==> src/rtl/fwd_scoreboard_pkg.sv <==
// Shared constants for the operand-forwarding scoreboard: Tnew/Tuse encodings
// and an index-width helper used to size stage indices.
package fwd_scoreboard_pkg;

    localparam int TNEW_NONE = 0;
    localparam int TNEW_ALU  = 1;
    localparam int TNEW_LD   = 2;

    localparam int TUSE_BR   = 0;
    localparam int TUSE_ALU  = 1;
    localparam int TUSE_ST   = 2;

    localparam int CNT_W     = 32;

    function automatic int idx_width(input int n);
        return (n > 1) ? $clog2(n) : 1;
    endfunction

endpackage

==> src/rtl/fwd_src_sel.sv <==
// Per-port priority match over the in-flight entries: youngest matching write wins.
// Purely combinational; reports whether to forward (hit), from where, and whether to stall.
module fwd_src_sel
    import fwd_scoreboard_pkg::*;
#(
    parameter int DEPTH  = 3,
    parameter int REG_AW = 5,
    parameter int TNEW_W = 2,
    parameter int IDX_W  = idx_width(DEPTH)
) (
    input  logic [DEPTH-1:0]        ent_vld,
    input  logic [DEPTH*REG_AW-1:0] ent_wa,
    input  logic [DEPTH*TNEW_W-1:0] ent_tnew,
    input  logic [REG_AW-1:0]       src_addr,
    input  logic [TNEW_W-1:0]       src_tuse,
    output logic                    hazard,
    output logic                    hit,
    output logic [IDX_W-1:0]        stage_idx
);

    logic              found;
    logic [TNEW_W-1:0] tnew_sel;

    // Scan oldest to youngest so the youngest match is the last one to land.
    always_comb begin
        found     = 1'b0;
        tnew_sel  = '0;
        stage_idx = '0;
        for (int k = DEPTH - 1; k >= 0; k--) begin
            if (ent_vld[k] && (ent_wa[k*REG_AW +: REG_AW] == src_addr)) begin
                found     = 1'b1;
                stage_idx = IDX_W'(k);
                tnew_sel  = ent_tnew[k*TNEW_W +: TNEW_W];
            end
        end
    end

    assign hit    = found && (src_addr != '0) && (tnew_sel == '0);
    assign hazard = found && (src_addr != '0) && (tnew_sel > src_tuse);

endmodule

==> src/rtl/fwd_scoreboard.sv <==
// Operand-forwarding and Tuse/Tnew hazard unit; optional FWD_STATS_EN adds stall/forward counters.
// Zero-latency outputs from DEPTH tracked writes; stall freezes F/D and blocks the issuing entry.
module fwd_scoreboard
    import fwd_scoreboard_pkg::*;
#(
    parameter int NUM_SRC = 2,
    parameter int DEPTH   = 3,
    parameter int REG_AW  = 5,
    parameter int DW      = 32,
    parameter int TNEW_W  = 2
) (
    input  logic                      clk,
    input  logic                      reset_n,
    input  logic                      iss_valid,
    input  logic [REG_AW-1:0]         iss_wa,
    input  logic [TNEW_W-1:0]         iss_tnew,
    input  logic                      flush,
    input  logic [DEPTH*DW-1:0]       stage_data,
    input  logic [NUM_SRC*REG_AW-1:0] src_addr,
    input  logic [NUM_SRC*TNEW_W-1:0] src_tuse,
    input  logic [NUM_SRC*DW-1:0]     src_rf_data,
    output logic [NUM_SRC*DW-1:0]     src_data,
    output logic                      stall
`ifdef FWD_STATS_EN
    ,
    output logic [CNT_W-1:0]          stall_cnt,
    output logic [CNT_W-1:0]          fwd_cnt
`endif
);

    localparam int IDX_W = idx_width(DEPTH);

    logic [DEPTH-1:0]        ent_vld;
    logic [DEPTH*REG_AW-1:0] ent_wa;
    logic [DEPTH*TNEW_W-1:0] ent_tnew;
    logic [NUM_SRC-1:0]      hazard_vec;
    logic [NUM_SRC-1:0]      hit_vec;

    always_ff @(posedge clk or negedge reset_n) begin
        if (!reset_n) begin
            ent_vld  <= '0;
            ent_wa   <= '0;
            ent_tnew <= '0;
        end else if (flush) begin
            ent_vld  <= '0;
        end else begin
            // A stalled instruction stays in D, so E receives a bubble.
            ent_vld[0]              <= iss_valid & ~stall & (iss_wa != '0);
            ent_wa[0 +: REG_AW]     <= iss_wa;
            ent_tnew[0 +: TNEW_W]   <= iss_tnew;
            for (int k = 1; k < DEPTH; k++) begin
                ent_vld[k]                  <= ent_vld[k-1];
                ent_wa[k*REG_AW +: REG_AW]  <= ent_wa[(k-1)*REG_AW +: REG_AW];
                ent_tnew[k*TNEW_W +: TNEW_W] <=
                    (ent_tnew[(k-1)*TNEW_W +: TNEW_W] == '0) ? '0
                    : ent_tnew[(k-1)*TNEW_W +: TNEW_W] - 1'b1;
            end
        end
    end

    for (genvar p = 0; p < NUM_SRC; p++) begin : g_port
        logic [IDX_W-1:0] stage_idx;

        fwd_src_sel #(
            .DEPTH  (DEPTH),
            .REG_AW (REG_AW),
            .TNEW_W (TNEW_W),
            .IDX_W  (IDX_W)
        ) u_sel (
            .ent_vld   (ent_vld),
            .ent_wa    (ent_wa),
            .ent_tnew  (ent_tnew),
            .src_addr  (src_addr[p*REG_AW +: REG_AW]),
            .src_tuse  (src_tuse[p*TNEW_W +: TNEW_W]),
            .hazard    (hazard_vec[p]),
            .hit       (hit_vec[p]),
            .stage_idx (stage_idx)
        );

        assign src_data[p*DW +: DW] = hit_vec[p] ? stage_data[int'(stage_idx)*DW +: DW]
                                                 : src_rf_data[p*DW +: DW];
    end

    assign stall = |hazard_vec;

`ifdef FWD_STATS_EN
    always_ff @(posedge clk or negedge reset_n) begin
        if (!reset_n) begin
            stall_cnt <= '0;
            fwd_cnt   <= '0;
        end else begin
            if (stall && (stall_cnt != '1)) stall_cnt <= stall_cnt + 1'b1;
            if ((|hit_vec) && (fwd_cnt != '1)) fwd_cnt <= fwd_cnt + 1'b1;
        end
    end
`endif

endmodule

==> config.mk <==
export PLATFORM = ihp-sg13g2
export DESIGN_NAME = fwd_scoreboard
export DESIGN_NICKNAME = d
export VERILOG_FILES = /design/src/rtl/fwd_scoreboard_pkg.sv /design/src/rtl/fwd_src_sel.sv /design/src/rtl/fwd_scoreboard.sv
export SDC_FILE = /design/constraint.sdc
export NUM_CORES = 1
export LEC_CHECK = 0
export BUFFER_PORTS_ARGS = -buffer_cell sg13g2_buf_2
export CAP_MARGIN = 10
export CORE_MARGIN = 20
export CORE_UTILIZATION = 40
export DETAILED_ROUTE_END_ITERATION = 16
export PLACE_DENSITY = 0.8
export SLEW_MARGIN = 25
export SYNTH_ARGS = -nofsm -noshare
export SYNTH_HDL_FRONTEND = slang
export SYNTH_HIERARCHICAL = 1
export SYNTH_SLANG_ARGS = --single-unit
==> constraint.sdc <==
create_clock -name clk -period 2.32 [get_ports clk]
set_input_delay 0.116 -clock clk [delete_from_list [all_inputs] [get_ports clk]]
set_output_delay 0.116 -clock clk [all_outputs]
set_load 0.02 [all_outputs]
Word level (Yosys, flattened, before mapping)
Index checks and enable logic that the tools add are counted.

Bits in registers: 24. Bits of input ports: 185. Output and inout port bits: 65. Word-level logic and storage cells: 61.

Add/subtract/negate cells: 2. Order comparisons: 2. Equality and inequality tests: 6. Shift operators: 2. Muxes and demuxes: 23. Bitwise logic cells: 3. Reduce and logical (&&, ||, !) cells: 20.

Operators by type and width (count): $shiftx A96 B8 Y32 (2); $mux W32 (2); $eq A5 B5 Y1 (6); $mux W2 (14); $reduce_bool A5 Y1 (3); $logic_and A1 B1 Y1 (12); $logic_not A2 Y1 (4); $mux W1 (6); $gt A2 B2 Y1 (2); $sub A2 B1 Y2 const B (2); $mux W3 (1); $and A1 B1 Y1 (2); $reduce_or A2 Y1 (1); $not A1 Y1 (1).

Longest topological paths before layout
Depth after elaboration: 12. Mapped depth: 12. Depth with buffers taken out: 10.

Cells and area by module
Netlist, hierarchy kept.

By module, submodules not included: fwd_scoreboard (instances 1, cells an instance 405, area an instance 5535.1 µm², seq. area each 1175.7 µm²); fwd_src_sel (instances 2, cells an instance 45, area an instance 533.3 µm², seq. area each 0.0 µm²).

Worst setup path before layout
No wires, ideal clock.

Kind: register -> output. Start point: reg ent_wa[6]. End point: out src_data[32]. Data arrival time: 1569 ps. Data required time: 2204 ps. Setup slack: 635 ps. Stages on the path, launching flop included: 12. Path buffers: 2. Path through: dfrbpq_1 xor2_1 nor4_1 and3_1 or2_1 nand2b_1 o21ai_1 a221oi_1 buf_8 nand2_2 buf_2 o21ai_1.

Cells in the longest elaborated chain, start to end: 7. Elaborated cells on any way between the ends: 13. Classes of those cells: eq/ne: 1; shift: 1; mux: 7; reduce/logical: 4.

RTL lines: start: declaration (RTL line fwd_scoreboard.sv:34) `logic [DEPTH*REG_AW-1:0] ent_wa;`; start signal: indexed assignment (RTL line fwd_scoreboard.sv:49) `ent_wa[0 +: REG_AW] <= iss_wa;`; start signal: indexed assignment (RTL line fwd_scoreboard.sv:53) `ent_wa[k*REG_AW +: REG_AW] <= ent_wa[(k-1)*REG_AW +: REG_AW];`; $eq A5 B5 Y1 (*) (RTL line fwd_src_sel.sv:30) `if (ent_vld[k] && (ent_wa[k*REG_AW +: REG_AW] == src_addr)) begin`; $logic_and A1 B1 Y1 (*) (RTL line fwd_src_sel.sv:30); $mux W2 or $mux W1 (tied branches) (2 in series) (RTL line fwd_src_sel.sv:30); $logic_not A2 Y1 or $logic_and A1 B1 Y1 (tied branches) (RTL line fwd_src_sel.sv:38) `assign hit = found && (src_addr != '0) && (tnew_sel == '0);`; $logic_and A1 B1 Y1 (*) (RTL line fwd_src_sel.sv:38); named net hit_vec[1] (RTL line fwd_scoreboard.sv:37) `logic [NUM_SRC-1:0] hit_vec;`; $mux W32 (*) (RTL line fwd_scoreboard.sv:80) `assign src_data[p*DW +: DW] = hit_vec[p] ? stage_data[int'(stage_idx)*DW +: DW]`; end: declaration (RTL line fwd_scoreboard.sv:22) `output logic [NUM_SRC*DW-1:0] src_data,`.

The timed path passes the listed nets; every way through them passes the cells marked *.

Worst setup path after layout
Start point: reg ent_wa[5]. End point: out src_data[38].

Same word-level chain as after synthesis.

==> results.cfg <==
[sta]
final.min_clock_period_ps = 2184
hold_slack_ps = 75.39
min_period_over_period_pct = 94.14
final-max-slew-violation-count = 0
drv_fanout = 0
setup_violations = 0
fin_setup_tns_ps = 0
maximum_clock_rate_mhz = 457.9
max_slew.worst_pin.slew_ps = 226.9
finalClockSkew_ps = 2.872
hold_violations = 0
timing.slew.headroom_pct = 90.95

[worst_setup_path]
worst_path_max_delay_cell = sg13g2_dfrbpq_1
path_max_fanout = 8
crit_path_max_incr_delay_ps = 220
worst-endpoint-arrival_ps = 2070
cp.buffers_inverters = 4
critPathMostFrequentCell = sg13g2_buf_2
regToRegEndpoint = ent_vld[0]$_DFF_PN0_
r2r_slack_ps = 770
critPathRequiredTime_ps = 2200
worst-path-stages = 14
crit_path_start_kind = register
criticalPathCategory = reg -> out
count_of_cells_along_the_worst_register_to_register_path = 9
crit_path_end = src_data[38]
r2r-start = ent_wa[5]$_DFFE_PN0N_
crit_path_start = ent_wa[5]$_DFFE_PN0N_
setup.worst_path.end_class = primary output
timing.critical_path.cells = xor2_1 > nor4_2 > and3_1 > or2_1 > nand2b_1 > o21ai_1 > a221oi_1 > buf_2 > buf_2 > buf_8 > and2_1 > a22oi_1 > o21ai_1 > buf_2
cell_family_with_most_cp_delay = simple AND/OR/NAND/NOR gates

[die]
die_width_microns = 168.5
core_region_area_sq_mm = 0.01599
initial_core_utilization_pct = 41.31
boundaryPins = 250
rows = 33
n_tap_cell = 0
die_height_microns = 168.5
design.die.area_sq_mm = 0.02839

[power_and_ir_drop]
power.share.clock_pct = 12.4
cellLeakagePower_nw = 501.2
power.net_switching_mw = 0.3760
sw_frac_of_total_pct = 28.46
internal_power_mw = 0.9446
share_seq_of_total_power_pct = 49.6
pwr-share-comb_pct = 38.0
power_density_mw_per_mm2 = 151.4
peakVddDrop_mv = 2.336

[final_layout]
flow.area_growth_from_synthesis_pct = 32.09
finish.cell_count_without_fillers = 778
num_antenna_cells = 0
final_layout_size_suffix_gt1_share_pct = 36.89
core_util_final_pct = 54.57
num-nets-final = 965

[global_route]
grt_start_max_net_pins = 9
grt.total_usage_pct = 10.68
initial_antenna_violation_count = 0
first_pass_grt_wire_length_mm = 34.25
vias_in_the_first_global_route = 4717
globalRoute.totalOverflow = 0

[clocking]
clock_tree.root_cell = sg13g2_buf_4
cts.sinks = 24
insertion_delay_ps = 190
clock_tree.htree_level_count = 2
clockBufferDepth = 2
tritoncts = built
cts_made_buffers = 5
clkTransAtPathRegs_ps = 40

[routing]
dr_total_vias = 4914
drt_first_pass_iters = 5
first_iter_violations = 264
final_antenna_net_count = 0
routed_wire_length_per_instance_microns = 30.79
detail_route.wirelength_mm = 23.95
vias_per_cell = 6.316
route.detailed.drc = 0

[synthesis]
synth.ff_latch_count = 24
synth_ff_type = sg13g2_dfrbpq_1
syn_avg_cell_area_sq_um = 13.34
synth_fp_nets = 680
synth_top_cells_by_count = 70 x sg13g2_a22oi_1, 66 x sg13g2_a21oi_1, 51 x sg13g2_o21ai_1
syn_inst = 495
synth_area_sq_mm = 0.006604
synth_top_cell_area_share_pct = 17.81
synth.most_common_cell = sg13g2_a22oi_1
seq_area_frac_synth_pct = 17.81
synth.lib_cells_used.distinct = 30
post_synth_main_area_contributors = sg13g2_dfrbpq_1 18%, sg13g2_a22oi_1 12%, sg13g2_mux2_1 11%
synth_top_area_cell = sg13g2_dfrbpq_1
synthesis.yosys.warnings = 5

[worst_hold_path]
worstHoldPathType = in -> reg

[placed_design]
hpwlAfterDp_mm = 21.00
routabilityCongestion = 0.6420
io_buffers = 249
placed_instances = 765

[run_status]
status = completed

[run]
max_cap_viols = 0
==> registers in the layout, indices dropped and copies added, names as in the netlist <==
name / cells
ent_wa: 15
ent_tnew: 6
ent_vld: 3
==> cells by family (layout without fill, tap and decap cells) <==
logic type / after synthesis / count (layout) / synth area share (%)
AO/OA/AOI/OAI: 189 / 189 / 28.02
XOR/XNOR: 30 / 30 / 6.596
buffers and inverters: 49 / 332 / 13.41
flip-flops: 24 / 24 / 17.81
multiplexers: 42 / 42 / 11.57
AND/OR/NAND/NOR: 161 / 161 / 22.59
==> tightest hold or removal path: cells and delay by family <==
family | cells | cell delay, ps
simple gates | 1 | 40
buf+inv | 2 | 90
==> stage by stage <==
step | total power [mW] | worst slack (ps) | instance area (sq um)
final | 1.321 | 135.9 | 8724
after global routing | 1.377 | -19.72 | 8724
after CTS | 1.308 | 39.99 | 8646
after detailed placement | 1.142 | 63.60 | 8528
after global placement | 1.124 | 214.6 | 8528
after floorplan | 0.9092 | 634.9 | 6604
==> how the worst min path moves through the flow <==
stage / cells after the start / from / to
detailed placement: 3 / iss_valid / ent_vld[0]$_DFF_PN0_
finish: 3 / iss_valid / ent_vld[0]$_DFF_PN0_
global route: 3 / iss_valid / ent_vld[0]$_DFF_PN0_
global placement: 3 / iss_valid / ent_vld[0]$_DFF_PN0_
CTS: 3 / iss_valid / ent_vld[0]$_DFF_PN0_
floorplan: 0 / reset_n / ent_tnew[0]$_DFFE_PN0N_
==> what timing repair did <==
item | CTS | global route
setup endpoints to repair | 36 | 58
gates cloned | 0 | 0
hold endpoints to repair | 0 | 0
pin swaps | 1 | 3
gates resized for setup | 3 | 11
setup buffers | 4 | 4
hold buffers | 0 | 0
==> area by class of cell <==
type,instances,area (sq um)
clock buffers,5,72.58
multi-input cells,422,4596
repair buffers,320,2832
flip-flops and latches,24,1178
fillers,988,7263
inverters,7,45.36
==> power by group through the flow <==
stage | logic, mW | clock network (mW) | registers, mW
floorplan | 0.263 | 0 | 0.646
global placement | 0.468 | 0 | 0.656
detailed placement | 0.482 | 0 | 0.659
CTS | 0.487 | 0.168 | 0.653
global route | 0.536 | 0.182 | 0.659
finish | 0.502 | 0.164 | 0.655
==> per-layer routing <==
| metal | track usage, % | routed length [microns] | vias up |
|---|---|---|---|
| Metal1 | - | - | 2378 |
| Metal2 | 27.16 | 12010 | 2296 |
| Metal3 | 16.34 | 10500 | 240 |
| Metal4 | 0.5804 | 1451 | 0 |
| Metal5 | 0 | 0 | - |
==> layout by cell type, fill, tap and decap left out, drive strengths merged <==
cell / count
a22oi: 70
mux2: 42
or2: 3
and2: 43
nand4: 6
o21ai: 51
or4: 2
a21oi: 66
buf: 325
dfrbpq: 24
nor4: 8
and3: 6
nand3: 2
inv: 7
xnor2: 6
nor2: 27
nand2: 10
a221oi: 2
nor2b: 48
nand2b: 6
xor2: 24
Note: power is estimated with default switching activity, not from simulation.
